===== src/rtl/bldc_pkg.sv =====
// Shared types, commutation table and Hall decode for the BLDC commutator.
package bldc_pkg;

    typedef logic [2:0] sector_t;

    localparam sector_t SECTOR_NONE = 3'd7;

    typedef enum logic [1:0] {
        PH_A = 2'd0,
        PH_B = 2'd1,
        PH_C = 2'd2
    } phase_t;

    // Forward-direction drive pair for one sector: hi is PWM'd, lo is held on.
    typedef struct packed {
        phase_t hi;
        phase_t lo;
    } comm_t;

    localparam comm_t COMM_TBL [6] = '{
        '{hi: PH_A, lo: PH_B},
        '{hi: PH_A, lo: PH_C},
        '{hi: PH_B, lo: PH_C},
        '{hi: PH_B, lo: PH_A},
        '{hi: PH_C, lo: PH_A},
        '{hi: PH_C, lo: PH_B}
    };

    // Hall code {H1,H2,H3} to sector; 000 and 111 are not legal Hall states.
    function automatic sector_t hall_decode(input logic [2:0] code);
        case (code)
            3'b100:  return 3'd0;
            3'b101:  return 3'd1;
            3'b001:  return 3'd2;
            3'b011:  return 3'd3;
            3'b010:  return 3'd4;
            3'b110:  return 3'd5;
            default: return SECTOR_NONE;
        endcase
    endfunction

endpackage


===== src/rtl/bldc_deadtime.sv =====
// One phase leg: registers the high/low gate pair and keeps them apart by
// at least DEAD_CYCLES off-cycles whenever the leg changes side.
module bldc_deadtime #(
    parameter int DEAD_CYCLES = 4
) (
    input  logic i_clk,
    input  logic i_rst_n,
    input  logic i_req_hi,
    input  logic i_req_lo,
    output logic o_gate_hi,
    output logic o_gate_lo
);

    localparam int            CW     = $clog2(DEAD_CYCLES + 1);
    localparam logic [CW-1:0] DEAD_C = CW'(DEAD_CYCLES);

    logic [CW-1:0] r_off_hi;
    logic [CW-1:0] r_off_lo;
    logic          r_gate_hi;
    logic          r_gate_lo;
    logic          w_hi_nxt;
    logic          w_lo_nxt;

    // A side may turn on only when the other side has been off long enough;
    // a simultaneous request of both sides turns neither on.
    assign w_hi_nxt = i_req_hi && !i_req_lo && (r_off_lo >= DEAD_C);
    assign w_lo_nxt = i_req_lo && !i_req_hi && (r_off_hi >= DEAD_C);

    // Gate registers plus saturating off-time counters; the counters follow the
    // next gate value so the off-cycle count includes the cycle being entered.
    always_ff @(posedge i_clk or negedge i_rst_n) begin
        if (!i_rst_n) begin
            r_gate_hi <= 1'b0;
            r_gate_lo <= 1'b0;
            r_off_hi  <= '0;
            r_off_lo  <= '0;
        end else begin
            r_gate_hi <= w_hi_nxt;
            r_gate_lo <= w_lo_nxt;
            r_off_hi  <= w_hi_nxt ? '0 : ((r_off_hi == DEAD_C) ? r_off_hi : r_off_hi + 1'b1);
            r_off_lo  <= w_lo_nxt ? '0 : ((r_off_lo == DEAD_C) ? r_off_lo : r_off_lo + 1'b1);
        end
    end

    assign o_gate_hi = r_gate_hi;
    assign o_gate_lo = r_gate_lo;

endmodule


===== src/rtl/bldc_commutator_pwm.sv =====
// Hall-commutated BLDC gate controller: Hall sync/filter, sector decode,
// PWM on the high side, per-phase dead time, enable and sticky Hall fault.
module bldc_commutator_pwm
    import bldc_pkg::*;
#(
    parameter int DUTY_W      = 8,
    parameter int DEAD_CYCLES = 4,
    parameter int HALL_FILT   = 3
) (
    input  logic              i_clk,
    input  logic              i_rst_n,
    input  logic              i_en,
    input  logic              i_dir,
    input  logic              i_h1,
    input  logic              i_h2,
    input  logic              i_h3,
    input  logic [DUTY_W-1:0] i_d,
    output logic              o_a,
    output logic              o_b,
    output logic              o_c,
    output logic              o_aa,
    output logic              o_bb,
    output logic              o_cc,
    output logic              o_fault,
    output logic [2:0]        o_sector
);

    localparam int            FW = $clog2(HALL_FILT + 1);
    localparam logic [FW-1:0] HF = FW'(HALL_FILT);

    logic [2:0]        r_sync1;
    logic [2:0]        r_sync2;
    logic [2:0]        r_cand;
    logic [FW-1:0]     r_fcnt;
    logic [FW-1:0]     w_fcnt_nxt;
    logic [2:0]        r_code;
    logic              r_code_vld;
    logic [DUTY_W-1:0] r_pcnt;
    logic [DUTY_W-1:0] r_duty;
    logic              w_pwm_on;
    sector_t           w_dec;
    logic              w_code_bad;
    logic              r_fault;
    sector_t           r_sector;
    logic              w_drive;
    phase_t            w_hi_ph;
    phase_t            w_lo_ph;
    logic [2:0]        w_req_hi;
    logic [2:0]        w_req_lo;
    logic [2:0]        w_gate_hi;
    logic [2:0]        w_gate_lo;

    // Two-flop synchroniser for the asynchronous Hall pins.
    always_ff @(posedge i_clk or negedge i_rst_n) begin
        if (!i_rst_n) begin
            r_sync1 <= '0;
            r_sync2 <= '0;
        end else begin
            r_sync1 <= {i_h1, i_h2, i_h3};
            r_sync2 <= r_sync1;
        end
    end

    // Run length of the current synchronised sample, saturating at HALL_FILT.
    always_comb begin
        w_fcnt_nxt = r_fcnt;
        if (r_sync2 != r_cand)
            w_fcnt_nxt = FW'(1);
        else if (r_fcnt < HF)
            w_fcnt_nxt = r_fcnt + 1'b1;
    end

    // Glitch filter: accept a code once it has been seen HALL_FILT times in a
    // row. r_code_vld keeps the power-up 000 from reading as a Hall fault.
    always_ff @(posedge i_clk or negedge i_rst_n) begin
        if (!i_rst_n) begin
            r_cand     <= '0;
            r_fcnt     <= '0;
            r_code     <= '0;
            r_code_vld <= 1'b0;
        end else begin
            r_cand <= r_sync2;
            r_fcnt <= w_fcnt_nxt;
            if (w_fcnt_nxt == HF) begin
                r_code     <= r_sync2;
                r_code_vld <= 1'b1;
            end
        end
    end

    // PWM period counter; duty is reloaded on the last count of a period, and
    // continuously while disabled so a fresh enable starts at the commanded duty.
    always_ff @(posedge i_clk or negedge i_rst_n) begin
        if (!i_rst_n) begin
            r_pcnt <= '0;
            r_duty <= '0;
        end else begin
            r_pcnt <= i_en ? r_pcnt + 1'b1 : '0;
            if (!i_en || (r_pcnt == '1))
                r_duty <= i_d;
        end
    end

    assign w_pwm_on   = (r_pcnt < r_duty);
    assign w_dec      = r_code_vld ? hall_decode(r_code) : SECTOR_NONE;
    assign w_code_bad = r_code_vld && (w_dec == SECTOR_NONE);
    assign w_drive    = i_en && !r_fault && !w_code_bad && (w_dec != SECTOR_NONE);

    // Sticky fault and registered sector; EN low clears the fault.
    always_ff @(posedge i_clk or negedge i_rst_n) begin
        if (!i_rst_n) begin
            r_fault  <= 1'b0;
            r_sector <= SECTOR_NONE;
        end else begin
            r_fault  <= i_en && (r_fault || w_code_bad);
            r_sector <= (i_en && r_fault) ? SECTOR_NONE : w_dec;
        end
    end

    // Gate requests from the commutation table; reverse swaps the two sides.
    always_comb begin
        w_req_hi = '0;
        w_req_lo = '0;
        w_hi_ph  = PH_A;
        w_lo_ph  = PH_A;
        if (w_drive) begin
            w_hi_ph           = i_dir ? COMM_TBL[w_dec].lo : COMM_TBL[w_dec].hi;
            w_lo_ph           = i_dir ? COMM_TBL[w_dec].hi : COMM_TBL[w_dec].lo;
            w_req_hi[w_hi_ph] = w_pwm_on;
            w_req_lo[w_lo_ph] = 1'b1;
        end
    end

    for (genvar p = 0; p < 3; p++) begin : g_phase
        bldc_deadtime #(
            .DEAD_CYCLES(DEAD_CYCLES)
        ) u_dt (
            .i_clk     (i_clk),
            .i_rst_n   (i_rst_n),
            .i_req_hi  (w_req_hi[p]),
            .i_req_lo  (w_req_lo[p]),
            .o_gate_hi (w_gate_hi[p]),
            .o_gate_lo (w_gate_lo[p])
        );
    end

    assign o_a      = w_gate_hi[0];
    assign o_b      = w_gate_hi[1];
    assign o_c      = w_gate_hi[2];
    assign o_aa     = w_gate_lo[0];
    assign o_bb     = w_gate_lo[1];
    assign o_cc     = w_gate_lo[2];
    assign o_fault  = r_fault;
    assign o_sector = r_sector;

endmodule


===== config.mk =====
export PLATFORM = ihp-sg13g2
export DESIGN_NAME = bldc_commutator_pwm
export DESIGN_NICKNAME = d
export VERILOG_FILES = /design/src/rtl/bldc_pkg.sv /design/src/rtl/bldc_deadtime.sv /design/src/rtl/bldc_commutator_pwm.sv
export SDC_FILE = /design/constraint.sdc
export NUM_CORES = 1
export LEC_CHECK = 0
export BUFFER_PORTS_ARGS = -buffer_cell sg13g2_buf_2
export CAP_MARGIN = 20
export CORE_UTILIZATION = 53
export CTS_BUF_LIST = sg13g2_buf_2 sg13g2_buf_4 sg13g2_buf_8
export CTS_CLUSTER_SIZE = 5
export DETAILED_ROUTE_END_ITERATION = 7
export PLACE_DENSITY = 0.89
export SLEW_MARGIN = 20
export SYNTH_ARGS = -nofsm -noshare
export SYNTH_HDL_FRONTEND = slang
export SYNTH_HIERARCHICAL = 1
export SYNTH_SLANG_ARGS = --single-unit

===== constraint.sdc =====
create_clock -name i_clk -period 1.2 [get_ports i_clk]
set_input_delay 0.12 -clock i_clk [delete_from_list [all_inputs] [get_ports i_clk]]
set_output_delay 0.12 -clock i_clk [all_outputs]
set_load 0.01 [all_outputs]

# Word level (Yosys, flattened, before mapping)
# Memory sizes are Yosys's and may differ from the RTL's.
# Cells that the tools add are included.
[op_classes] n_reduce_logical=31 n_addsub=8 n_bitwise=2 eq_ne=23 magnitude_cmp=13 mux=28
[op_table] op="$mux W3" count=16
[op_table] op="$eq A3 B3 Y1 const B" count=10
[op_table] op="$logic_and A1 B1 Y1" count=20
[op_table] op="$add A3 B1 Y3 const B" count=6
[op_table] op="$ge A3 B3 Y1 const B" count=6
[op_table] op="$pmux W3 S6" count=1
[op_table] op="$ne A2 B1 Y1 const B" count=6
[op_table] op="$logic_not A1 Y1" count=9
[op_table] op="$add A8 B1 Y8 const B" count=1
[op_table] op="$eq A8 B8 Y1 const B" count=1
[op_table] op="$lt A8 B8 Y1" count=1
[op_table] op="$mux W2" count=4
[op_table] op="$mux W4" count=2
[op_table] op="$mux W8" count=1
[op_table] op="$eq A3 B2 Y1 const B" count=2
[op_table] op="$lt A2 B3 Y1 const B" count=2
[op_table] op="$demux W1 S2" count=2
[op_table] op="$ge A2 B1 Y1 const B" count=2
[op_table] op="$ge A4 B4 Y1 const B" count=1
[op_table] op="$not A3 Y4" count=1
[op_table] op="$and A3 B3 Y3" count=1
[op_table] op="$eq A3 B1 Y1 const B" count=1
[op_table] op="$ne A3 B3 Y1" count=1
[op_table] op="$ne A3 B3 Y1 const B" count=1
[op_table] op="5 further kinds" count=7
[word_totals] mem_bits_ro=32 mem_count=1 input_bits=15 register_bits=59
[memory_table] name="(name not given)" depth=8 width=4 rd=1 rd_ports_with_merged_regs=0 wr=0 line_no="bldc_commutator_pwm.sv:128" rtl="w_lo_ph = i_dir ? COMM_TBL[w_dec].hi : COMM_TBL[w_dec].lo;"

# Logic depth before layout (Yosys ltp)
# Gate-level depths: netlist of run 1.
[depth] depth_word=18 depth_mapped=9 depth_no_buf=8

# Hierarchy
# Netlist of run 1, hierarchy kept.
[modules_own_cells] module="bldc_commutator_pwm" cells_per_inst=155 n_inst=1 area_per_inst_um2=2935.6 seq_area_each_um2=1714.6
[modules_own_cells] module="bldc_deadtime" cells_per_inst=26 n_inst=3 area_per_inst_um2=584.2 seq_area_each_um2=391.9

# Worst setup path before layout of run 1
# OpenSTA, ideal clock, no wires.
[synth_path] path_type="register to register" startpoint="register r_code[0]" endpoint="register g_phase[0].u_dt.r_off_lo[0]" path_buffers=1 t_required_ns=1.070 stages_incl_launch_ff=9 arrival_time_ns=1.163 setup_slack_ns=-0.093 setup_ns=0.130 path_cell_list="dfrbpq_1 -> buf_8 -> or3_1 -> nand4_1 -> nor4_1 -> o21ai_1 -> nor3_1 -> nor2_2 -> nor3_1"
[synth_via] elab_chain_cells=18 elab_cells_between_ends=38
[synth_lines] element="from (decl)" line_no="bldc_commutator_pwm.sv:36" rtl="logic [2:0] r_code;"
[synth_lines] element="from (signal assigned)" line_no="bldc_commutator_pwm.sv:85" rtl="r_code <= r_sync2;"
[synth_lines] element="$eq A3 B3 Y1 (tied with other cells)" line_no="bldc_pkg.sv:31" rtl="case (code)"
[synth_lines] element="$pmux W3 S6 *" line_no="bldc_pkg.sv:31"
[synth_lines] element="$mux W3 *" line_no="bldc_commutator_pwm.sv:105" rtl="assign w_dec = r_code_vld ? hall_decode(r_code) : SECTOR_NONE;"
[synth_lines] element="$not A3 Y4 (implied by the code)" line_no="bldc_commutator_pwm.sv:127" rtl="w_hi_ph = i_dir ? COMM_TBL[w_dec].lo : COMM_TBL[w_dec].hi;"
[synth_lines] element="$mem_v2 Z8 W4"
[synth_lines] element="$mux W4 (implied by the code) (2 in a row)" line_no="bldc_commutator_pwm.sv:128"
[synth_lines] element="$mux W2" line_no="bldc_commutator_pwm.sv:127"
[synth_lines] element="$lt A2 B3 Y1 (implied by the code) or $ge A2 B1 Y1 (tied branches)" line_no="bldc_commutator_pwm.sv:129" rtl="w_req_hi[w_hi_ph] = w_pwm_on;"
[synth_lines] element="[2 not listed]"
[synth_lines] element="$demux W1 S2" line_no="bldc_commutator_pwm.sv:129"
[synth_lines] element="$and A3 B3 Y3 (no source line)"
[synth_lines] element="$mux W3 *" line_no="bldc_commutator_pwm.sv:126" rtl="if (w_drive) begin"
[synth_lines] element="via w_req_hi[0]" line_no="bldc_commutator_pwm.sv:48" rtl="logic [2:0] w_req_hi;"
[synth_lines] element="$logic_not A1 Y1 *" line_no="bldc_deadtime.sv:27" rtl="assign w_lo_nxt = i_req_lo && !i_req_hi && (r_off_hi >= DEAD_C);"
[synth_lines] element="$logic_and A1 B1 Y1 * (2 in a row)" line_no="bldc_deadtime.sv:27"
[synth_lines] element="via g_phase[0].u_dt.w_lo_nxt" line_no="bldc_deadtime.sv:22" rtl="logic w_lo_nxt;"
[synth_lines] element="$ne A2 B1 Y1 (no source line) or $mux W3 (tied branches)"
[synth_lines] element="to (signal assigned)" line_no="bldc_deadtime.sv:41" rtl="r_off_lo <= w_lo_nxt ? '0 : ((r_off_lo == DEAD_C) ? r_off_lo : r_off_lo + 1'b1);"
[synth_lines] element="to (decl)" line_no="bldc_deadtime.sv:18" rtl="logic [CW-1:0] r_off_lo;"
# Mark *: on every way through the listed nets, which the timed path passes. The rest lies on a longest branch. The select of a mux whose other input is x is not followed.
# A chain may end at the register's enable or synchronous reset.

# Worst setup path after layout of run 1
[layout_path] startpoint="register r_code_vld" endpoint="register g_phase[0].u_dt.r_off_lo[1]"
[layout_via] elab_chain_cells=16 elab_cells_between_ends=31
[layout_lines] element="from (decl)" line_no="bldc_commutator_pwm.sv:37" rtl="logic r_code_vld;"
[layout_lines] element="from (signal assigned)" line_no="bldc_commutator_pwm.sv:80" rtl="r_code_vld <= 1'b0;"
[layout_lines] element="from (signal assigned)" line_no="bldc_commutator_pwm.sv:86" rtl="r_code_vld <= 1'b1;"
[layout_lines] element="$mux W3" line_no="bldc_commutator_pwm.sv:105"
[layout_lines] element="$not A3 Y4 (implied by the code)" line_no="bldc_commutator_pwm.sv:127"
[layout_lines] element="$mem_v2 Z8 W4"
[layout_lines] element="$mux W4 (implied by the code) (2 in a row)" line_no="bldc_commutator_pwm.sv:128"
[layout_lines] element="$mux W2" line_no="bldc_commutator_pwm.sv:127"
[layout_lines] element="$lt A2 B3 Y1 (implied by the code) or $ge A2 B1 Y1 (tied branches)" line_no="bldc_commutator_pwm.sv:129"
[layout_lines] element="$logic_and A1 B1 Y1 (implied by the code)" line_no="bldc_commutator_pwm.sv:129"
[layout_lines] element="$mux W1 (implied by the code)" line_no="bldc_commutator_pwm.sv:129"
[layout_lines] element="$demux W1 S2" line_no="bldc_commutator_pwm.sv:129"
[layout_lines] element="$and A3 B3 Y3 (no source line)"
[layout_lines] element="$mux W3 *" line_no="bldc_commutator_pwm.sv:126"
[layout_lines] element="via w_req_hi[0]" line_no="bldc_commutator_pwm.sv:48"
[layout_lines] element="$logic_not A1 Y1 *" line_no="bldc_deadtime.sv:27"
[layout_lines] element="$logic_and A1 B1 Y1 * (2 in a row)" line_no="bldc_deadtime.sv:27"
[layout_lines] element="via g_phase[0].u_dt.w_lo_nxt" line_no="bldc_deadtime.sv:22"
[layout_lines] element="$ne A2 B1 Y1 (no source line) or $mux W3 (tied branches)"
# Marks and branches as above.

==> out/summary.json, run 1 <==
{
  "synth-compound-area-share_pct": 4.18,
  "layout-drive-gt1-share_pct": 29.8,
  "skew_ns": 0.00513,
  "end_kind": "register",
  "r2r_start": "r_code_vld",
  "clock_sinks": 59,
  "startpoint": "r_code_vld",
  "synth.mux.area_fraction_pct": 4.26,
  "first_global_vias": 1904,
  "slew-limit-headroom_pct": 91.5,
  "fanout_violations": 1,
  "pre_cts_ws_ns": -0.0968,
  "fp.dieW_microns": 129,
  "gp_routability_congestion": 0.485,
  "final.min_clock_period_ns": 1.29,
  "core_area_sq_um": 8490,
  "power.ir.vdd_worst_mv": 13.1,
  "post_synth_xor_area_fraction_pct": 7.12,
  "ctsRootBufferMaster": "buf_4",
  "drc": 0,
  "grt_first_pass_wirelength_microns": 11000,
  "timing.final.max_slew_violations": 0,
  "cts_buffers": 17,
  "whs_ns": 0.0696,
  "initial_core_util_pct": 55.2,
  "syn-instance-count": 233,
  "detail_route.wl_per_cell_microns": 20.2,
  "design.die.area_sq_um": 16700,
  "vias": 1773,
  "postSynthAreaPerCell_sq_um": 20.1,
  "die_height_microns": 129,
  "synth_top_area_share_pct": 61.7,
  "yosys.cell_count.top_type": "dfrbpq_1",
  "detailed_place_hpwl_microns": 4710,
  "nWellTaps": 0,
  "track_usage_pct": 6.12,
  "synth_seq_area_share_pct": 61.7,
  "synth_simple_gate_area_share_pct": 20.1,
  "min_delay_worst_endpoint": "r_pcnt[0]",
  "max_freq_mhz": 778,
  "core.rowCount": 24,
  "postSynthRegisterBits": 59,
  "cap_viol_max_count": 0,
  "largest_family_of_logic_cells_by_synthesized_area": "simple AND/OR/NAND/NOR gates",
  "rr_worst_depth": 10,
  "final_antenna_net_count": 0,
  "worst-path-max-fanout": 4,
  "yosys_warnings": 6,
  "synth.area.top_cells": "dfrbpq_1 62%, mux2_1 4.3%, xor2_1 3.7%, xnor2_1 3.4%, nor2_1 3.3%",
  "power.static_leakage_nw": 208,
  "setup_viol": 16,
  "cts.htree.levels": 4,
  "first_pass_iters": 4,
  "path_clk_slew_ns": 0.03,
  "pin_count": 25,
  "run_status": "finished with violations",
  "vias_per_cell": 5.39,
  "r2r-end": "g_phase[0].u_dt/r_off_lo[1]",
  "timing.final.crit_share_pct": 107,
  "cts_tree": "done",
  "holdCritPathClass": "input pin to register",
  "largest_net_degree_at_the_start_of_global_routing": 17,
  "fin_nets": 341,
  "post-synth-top-area-cell": "dfrbpq_1",
  "crit_type": "register to register",
  "worst_setup_path_start_kind": "register",
  "place.port_buffers": 24,
  "postLayoutSetupSlackWorst_ns": -0.0854,
  "rrSetupSlack_ns": -0.09,
  "antennaDiodeCount": 0,
  "worst_pin_slew_ns": 0.214,
  "drtIter0Drc": 92,
  "crit_path_cells": "nor2b_2 > nand4_1 > buf_2 > nor4_2 > o21ai_1 > buf_4 > nor3_2 > nor2_2 > buf_1 > nor2_1",
  "worstHoldPathCells": 3,
  "flow.area_growth_from_synthesis_pct": 26.7,
  "delay_of_the_slowest_critical_path_stage_ns": 0.18,
  "totalPowerFinal_mw": 6.36,
  "crit_path_top_delay_cell": "dfrbpq_1",
  "synth_flop_cell": "dfrbpq_1",
  "synthTopCellsByCount": "59 x dfrbpq_1, 21 x nor2_1, 15 x nor2b_1",
  "insertion_delay_of_the_later_clocked_pin_in_the_worst_skew_pair_ns": 0.33,
  "worst_ep_required_time_ns": 1.41,
  "final.setup.tns_ns": -0.760,
  "violated_checks": "fanout limit, setup timing",
  "clk_path_buf_depth": 2,
  "netlist_area_sq_um": 4690,
  "final-hold-violation-count": 0,
  "mappedNetlistNets": 248,
  "rsz0062_at_grt": "true",
  "wirelength_microns": 6660,
  "critPathArrivalTime_ns": 1.50,
  "grt_antenna_before_repair": 0,
  "hold_start": "i_en",
  "overflow": 0,
  "p_per_area_nw_per_um2": 1070,
  "synth_cell_type_count": 27
}
==> registers in the layout, indices dropped and copies added, names as in the netlist <==
signal / cells
r_code_vld: 1
g_phase.u_dt/o_gate_hi: 3
g_phase.u_dt/r_off_lo: 9
g_phase.u_dt/o_gate_lo: 3
r_fcnt: 2
r_cand: 3
r_sync2: 3
g_phase.u_dt/r_off_hi: 9
o_fault: 1
o_sector: 3
r_duty: 8
r_code: 3
r_sync1: 3
r_pcnt: 8
==> placed cells by master, fill, tap and decap left out, drive strengths merged, types with 3 or more instances in the layout <==
cell	count
buf	85
dfrbpq	59
nor2	31
nand2	19
inv	16
nor2b	15
nor3	13
xor2	12
dlygate4sd3	12
xnor2	11
mux2	11
a21oi	8
and2	8
o21ai	7
nand2b	7
a22oi	3
==> metal layers <==
metal / track usage (%) / wire length [microns]
Metal2: 16.0 / 3850
Metal4: 0 / 123
Metal5: 0 / 0
Metal3: 9.32 / 2680
==> final cells by class <==
| type | instances | area, sq um |
|---|---|---|
| Timing Repair Buffer | 80 | 784 |
| Sequential cell | 59 | 2900 |
| Inverter | 11 | 59.9 |
| Multi-Input combinational cell | 157 | 1770 |
| Clock inverter | 5 | 27.2 |
| Clock buffer | 17 | 392 |
| Fill cell | 356 | 2550 |
==> cell families (layout without fill, tap and decap cells) <==
group                     Yosys count  in the layout
DFF                                59             59
buffers and inverters              17            113
AOI/OAI and AO/OA                  20             20
and+or+nand+nor                   103            103
muxes                              11             11
xor gates and xnor gates           23             23
==> timing repair <==
| action | CTS | global route |
|---|---|---|
| hold buffers | 11 | 1 |
| endpoints found under the setup margin | 31 | 32 |
| setup buffers | 8 | 4 |
| pin swaps | 15 | 22 |
| hold endpoints to repair | 11 | 1 |
| gates cloned | 0 | 0 |
| resized for setup | 13 | 16 |
==> worst max path at each step <==
stage,end,cells after the start
2_1_floorplan,g_phase[2].u_dt/r_off_hi[0],9
3_3_place_gp,g_phase[1].u_dt/r_off_hi[0],8
3_5_place_dp,g_phase[1].u_dt/r_off_lo[0],7
4_1_cts,g_phase[0].u_dt/r_off_hi[1],9
5_1_grt,g_phase[0].u_dt/r_off_lo[1],10
6_report,g_phase[0].u_dt/r_off_lo[1],10
==> per-stage QoR <==
stage                     area (sq um)  cells  utilization [%]
after floorplan                   4700    233                -
after global placement            5110    283             60.2
after detailed placement          5110    283             60.2
after CTS                         5840    324             68.8
after global routing              5940    329             69.9
final                             5940    329             69.9
==> where the power goes <==
part / total, mW / internal (mW) / switching [mW]
registers: 3.59 / 3.33 / 0.256
logic: 1.21 / 0.673 / 0.537
clock network: 1.56 / 1.01 / 0.542
total: 6.36 / 5.02 / 1.34
==> worst max-delay path, delay by kind of cell (launching register included) <==
| kind | cells | cell delay [ns] |
|---|---|---|
| compound gates | 1 | 0.07 |
| buf+inv | 3 | 0.28 |
| flops | 1 | 0.18 |
| simple gates | 6 | 0.62 |
No activity file was read; power rests on OpenSTA's default activity.
==> run 2, diff against run 1 <==
- SYNTH_HIERARCHICAL: 1 -> default
- TNS_END_PERCENT: default -> 5
==> run 2 against run 1 <==
Compared with the run above:
- the flow finishes with violations (fanout limit)
- via count about the same
- clock power about the same
- area after synthesis about the same
- cell count decreased by 8.2%
==> out/summary.json, run 2 <==
{
  "pre_cts_ws_ns": 0.0353,
  "largest_net_degree_at_the_start_of_global_routing": 17,
  "gp_routability_congestion": 0.507,
  "first_pass_iters": 4,
  "cts_buffers": 17,
  "pin_count": 25,
  "grtUsagemetal3_pct": 9.63,
  "synth_cell_type_count": 31,
  "worst_pin_slew_ns": 0.219,
  "antennaDiodeCount": 0,
  "worst-path-max-fanout": 8,
  "run_status": "finished with violations",
  "synth_top_area_share_pct": 61.6,
  "cap_viol_max_count": 0,
  "drc": 0,
  "timing.final.max_slew_violations": 0,
  "design.die.area_sq_um": 16700,
  "top_regs": "g_phase.u_dt.r_off_hi (9), g_phase.u_dt.r_off_lo (9)",
  "fp.dieW_microns": 129,
  "clk_path_buf_depth": 2,
  "cts.repair_timing.setup_buffer_count": 0,
  "p_per_area_nw_per_um2": 1080,
  "final_antenna_net_count": 0,
  "violated_checks": "fanout limit",
  "flow.area_growth_from_synthesis_pct": 19.9,
  "postSynthAreaPerCell_sq_um": 20.3,
  "holdCritPathClass": "input pin to async pin",
  "die_height_microns": 129,
  "core.rowCount": 24,
  "fin_nets": 314,
  "vias": 1774,
  "final-hold-violation-count": 0,
  "skew_ns": 0.00437,
  "power.static_leakage_nw": 224,
  "detail_route.wl_per_cell_microns": 22.3,
  "insertion_delay_of_the_later_clocked_pin_in_the_worst_skew_pair_ns": 0.33,
  "grt.busiest_layer": "Metal2",
  "path_clk_slew_ns": 0.03,
  "synth_seq_area_share_pct": 61.6,
  "worst_ep_required_time_ns": 1.41,
  "first_global_vias": 1874,
  "end_kind": "register",
  "synth_flop_cell": "dfrbpq_1",
  "power.ir.vdd_worst_mv": 9.20,
  "initial_core_util_pct": 55.3,
  "overflow": 0,
  "vias_per_cell": 5.87,
  "track_usage_pct": 6.26,
  "critPathArrivalTime_ns": 1.31,
  "post_layout_nonfiller_instances": 302,
  "syn-instance-count": 231,
  "drtIter0Drc": 121,
  "crit_type": "register to register",
  "yosys_warnings": 1,
  "dp_cells": 268,
  "yosys.cell_count.top_type": "dfrbpq_1",
  "crit_path_cells": "nand4_1 > nor2_2 > nand2_1 > o21ai_1 > buf_4 > mux2_2",
  "place.port_buffers": 24,
  "timing.final.crit_share_pct": 92.4,
  "layout-drive-gt1-share_pct": 18.5,
  "nWellTaps": 0,
  "post-synth-top-area-cell": "dfrbpq_1",
  "max_freq_mhz": 902,
  "fanout_violations": 1,
  "crit_path_top_delay_cell": "dfrbpq_1",
  "clock_sinks": 59,
  "filler_cell_count": 381,
  "grt_first_pass_wirelength_microns": 11200,
  "totalPowerFinal_mw": 6.10,
  "core_area_sq_um": 8490,
  "mappedNetlistNets": 246,
  "delay_of_the_slowest_critical_path_stage_ns": 0.23,
  "worst_setup_path_start_kind": "register",
  "synth.area.top_cells": "dfrbpq_1 62%, xnor2_1 4.0%, mux2_1 3.9%, xor2_1 3.4%, nand2_1 2.6%",
  "setup_viol": 0,
  "use_metal4_pct": 0,
  "slew-limit-headroom_pct": 91.3,
  "cts_tree": "done",
  "layout.cells.most_common": "dfrbpq_1",
  "detailed_place_hpwl_microns": 4870,
  "wirelength_microns": 6720,
  "final.min_clock_period_ns": 1.11,
  "synthTopCellsByCount": "59 x dfrbpq_1, 18 x inv_1, 17 x nand2_1",
  "grt_antenna_before_repair": 0,
  "finalCoreUtilization_pct": 66.3,
  "cts.htree.levels": 4,
  "postLayoutSetupSlackWorst_ns": 0.0916,
  "grt_use_metal2_pct": 16.2,
  "netlist_area_sq_um": 4690,
  "postSynthRegisterBits": 59,
  "whs_ns": 0.0396,
  "layout.cells.most_common_list": "57 x dfrbpq_1, 26 x buf_2, 23 x inv_1",
  "ctsRootBufferMaster": "buf_4"
}
run 2: changes by cell type after synthesis, sizes merged, moves of 3 or more:
cell,previous run,this run
inv,11,18
nand3,2,5
and2,8,12
nor2,31,12
nor3,13,6
o21ai,7,13
a221oi,1,6
nor2b,15,9
run 2: repair_timing:
action	CTS	global route
gates resized for setup	0	6
hold buffers	12	0
setup endpoints to repair	0	21
endpoints found under the hold margin	13	0
run 2: kinds of logic (layout without fill, tap and decap cells):
group,after synthesis,count (layout),synth area share [%]
buffers and inverters,25,96,4.06
AND/OR/NAND/NOR,82,82,16.1
multiplexers,11,11,4.29
XOR/XNOR,24,24,7.42
flip-flops,59,59,61.6
AO/OA/AOI/OAI,30,30,6.53
run 2: where the power goes:
part | switching [mW] | internal [mW]
combinational | 0.455 | 0.510
clock | 0.552 | 1.01
sequential | 0.246 | 3.32
total | 1.25 | 4.85
run 2: final timing paths:
check	start	endpoint	slack, ns	depth (start not counted)
worst max-delay path	r_pcnt[5]	r_duty[0]	0.09	6
worst min-delay path	i_rst_n	r_duty[0]	0.04	1
worst max register to register	r_pcnt[5]	r_duty[0]	0.09	6
worst min register to register	r_sync1[0]	r_sync2[0]	0.19	0
max in group asynchronous	i_rst_n	g_phase[1].u_dt.o_gate_lo	0.79	3
min in group i_clk	i_dir	g_phase[0].u_dt.o_gate_lo	0.15	4
run 2: layout make-up:
type | instances | area, sq um | area share (%)
Clock buffer | 17 | 392 | 6.97
Clock inverter | 5 | 27.2 | 0.484
Inverter | 18 | 98.0 | 1.74
Multi-Input combinational cell | 147 | 1620 | 28.8
Sequential cell | 59 | 2890 | 51.4
Timing Repair Buffer | 56 | 593 | 10.5
run 2: stage by stage:
| stage | instance area [sq um] | TNS (ns) |
|---|---|---|
| after global routing | 5630 | -0.00976 |
| after global placement | 5000 | 0 |
| final | 5630 | 0 |
| after CTS | 5610 | 0 |
| after floorplan | 4690 | 0 |
| after detailed placement | 5000 | 0 |
run 2: per-layer routing:
metal / routed length, microns / vias up / share of wire (%)
Metal1: - / 960 / -
Metal3: 2790 / 36 / 42
Metal2: 3750 / 778 / 56
Metal4: 180 / 0 / 2.7
Metal5: 0 / - / 0
run 2: worst max-delay path, delay by kind of cell, from the launching register on:
family	cells	cell delay [ns]
AO/OA/AOI/OAI	1	0.11
buffers and inverters	1	0.16
flip-flops	1	0.23
AND/OR/NAND/NOR	3	0.31
multiplexers	1	0.19
==> run 3, diff against run 2 <==
- SYNTH_HIERARCHICAL: default -> 1
==> run 3 against run 2 <==
Compared with the run above:
- the flow finishes with violations (fanout limit, setup timing)
- critical endpoint is now g_phase[0].u_dt/r_off_lo[1]
- sequential share of layout area down 1.9 points
- combinational power up 17%
- critical path type unchanged
- hold slack better by 0.029 ns
- register-to-register slack worse by 0.13 ns
- core utilization up 2.8 points
- die area about the same
- sequential power about the same
- clock power about the same
- largest cell class unchanged
==> out/summary.json, run 3 (synthesis results as in run 1) <==
{
  "end_kind": "register",
  "top_regs": "g_phase.u_dt/r_off_hi (9), g_phase.u_dt/r_off_lo (9)",
  "ctsRootBufferMaster": "buf_4",
  "first_global_vias": 1902,
  "vias": 1760,
  "power.static_leakage_nw": 210,
  "core.rowCount": 24,
  "timing.final.crit_share_pct": 103,
  "startpoint": "r_code_vld",
  "rr_worst_depth": 9,
  "violated_checks": "fanout limit, setup timing",
  "worst_pin_slew_ns": 0.220,
  "clk_path_buf_depth": 2,
  "detailed_place_hpwl_microns": 4710,
  "filler_cell_count": 367,
  "die_height_microns": 129,
  "clock_sinks": 59,
  "r2r-end": "g_phase[0].u_dt/r_off_lo[1]",
  "initial_core_util_pct": 55.2,
  "wirelength_microns": 6660,
  "track_usage_pct": 6.14,
  "fin_nets": 337,
  "grt_antenna_before_repair": 0,
  "overflow": 0,
  "r2r_start": "r_code_vld",
  "run_status": "finished with violations",
  "first_pass_iters": 4,
  "post_layout_nonfiller_instances": 325,
  "crit_path_end": "g_phase[0].u_dt/r_off_lo[1]",
  "postLayoutSetupSlackWorst_ns": -0.0355,
  "pin_count": 25,
  "fanout_violations": 1,
  "rsz0062_at_grt": "true",
  "core_area_sq_um": 8490,
  "p_per_area_nw_per_um2": 1070,
  "final_antenna_net_count": 0,
  "path_clk_slew_ns": 0.03,
  "totalPowerFinal_mw": 6.26,
  "insertion_delay_of_the_later_clocked_pin_in_the_worst_skew_pair_ns": 0.33,
  "layout-drive-gt1-share_pct": 27.1,
  "detail_route.wl_per_cell_microns": 20.5,
  "antennaDiodeCount": 0,
  "crit_type": "register to register",
  "largest_net_degree_at_the_start_of_global_routing": 17,
  "cts_tree": "done",
  "multiInputGateArea_sq_um": 1730,
  "slew-limit-headroom_pct": 91.2,
  "max_freq_mhz": 809,
  "layout.cells.most_common_list": "52 x dfrbpq_1, 33 x buf_1, 28 x buf_2",
  "setup_viol": 5,
  "nWellTaps": 0,
  "cts_buffers": 17,
  "place.port_buffers": 24,
  "grt_first_pass_wirelength_microns": 11000,
  "drtIter0Drc": 71,
  "holdCritPathClass": "input pin to register",
  "layout.cells.most_common": "dfrbpq_1",
  "final-hold-violation-count": 0,
  "design.die.area_sq_um": 16700,
  "worst_setup_path_start_kind": "register",
  "worst_ep_required_time_ns": 1.41,
  "fp.dieW_microns": 129,
  "worstHoldPathCells": 3,
  "combined_flip_flop_and_latch_cell_area_sq_um": 2900,
  "vias_per_cell": 5.42,
  "cap_viol_max_count": 0,
  "cts.htree.levels": 4,
  "rrSetupSlack_ns": -0.04,
  "power.ir.vdd_worst_mv": 12.6,
  "dp_cells": 283,
  "worst-path-max-fanout": 4,
  "final.min_clock_period_ns": 1.24,
  "gp_routability_congestion": 0.485,
  "final.setup.tns_ns": -0.116,
  "drc": 0,
  "flow.area_growth_from_synthesis_pct": 25.1,
  "critPathArrivalTime_ns": 1.45,
  "timing.final.max_slew_violations": 0,
  "whs_ns": 0.0690,
  "skew_ns": 0.00473
}
## run 3: changes by cell type in the layout (fill, tap and decap cells not counted), sizes merged, moves of 3 or more
cell | previous run | this run
a221oi | 6 | 1
and2 | 12 | 8
buf | 61 | 81
inv | 23 | 16
nand3 | 5 | 2
nor2 | 12 | 31
nor2b | 9 | 15
nor3 | 6 | 13
o21ai | 13 | 7
## run 3: layout make-up
cell class	count	share of cell area, %
multi-input cells	157	29.5
inverters	11	1.02
flip-flops and latches	59	49.5
clock buffers	17	6.68
clock inverters	5	0.464
repair buffers	76	12.8
## run 3: power breakdown
group | switching, mW | internal (mW)
Sequential | 0.250 | 3.33
Combinational | 0.516 | 0.610
Clock | 0.540 | 1.01
Total | 1.31 | 4.96
## run 3: worst min-delay path by stage
stage	startpoint	endpoint	slack [ns]
3_3_place_gp	r_sync1[1]	r_sync2[1]	0.19
2_1_floorplan	i_h3	r_sync1[0]	0.15
6_report	i_en	r_pcnt[0]	0.07
5_1_grt	i_en	r_pcnt[0]	0.06
4_1_cts	i_rst_n	r_duty[3]	0.004
3_5_place_dp	r_sync1[0]	r_sync2[0]	0.19
## run 3: per-stage QoR
stage / util (%) / instance area, sq um / setup slack (ns)
5_1_grt: 69.1 / 5870 / -0.127
6_report: 69.1 / 5870 / -0.0355
3_5_place_dp: 60.2 / 5110 / -0.0968
3_3_place_gp: 60.2 / 5110 / -0.0354
4_1_cts: 68.5 / 5810 / -0.0537
2_1_floorplan: - / 4700 / -0.00769
## run 3: timing repair
| action | in CTS | in global routing |
|---|---|---|
| setup buffers | 7 | 2 |
| resized for setup | 10 | 9 |
| hold buffers | 11 | 1 |
| pin swaps | 14 | 10 |
| endpoints found under the setup margin | 31 | 32 |
| gates cloned | 0 | 0 |
| hold endpoints to repair | 11 | 1 |
## run 3: routing by layer
metal / up-vias / global-route usage (%) / routed length, microns
Metal2: 750 / 16.1 / 3940
Metal1: 994 / - / -
Metal3: 16 / 9.27 / 2650
Metal5: - / 0 / 0
Metal4: 0 / 0 / 70
## run 3: worst max-delay path: stages, from the launching register on
cell and delay, ns:
dfrbpq_1 0.18, nor2b_2 0.10, nand4_1 0.17, nor4_2 0.17
o21ai_1 0.07, buf_4 0.09, nor3_2 0.11, nor2_2 0.09
buf_1 0.08, nor2_1 0.05
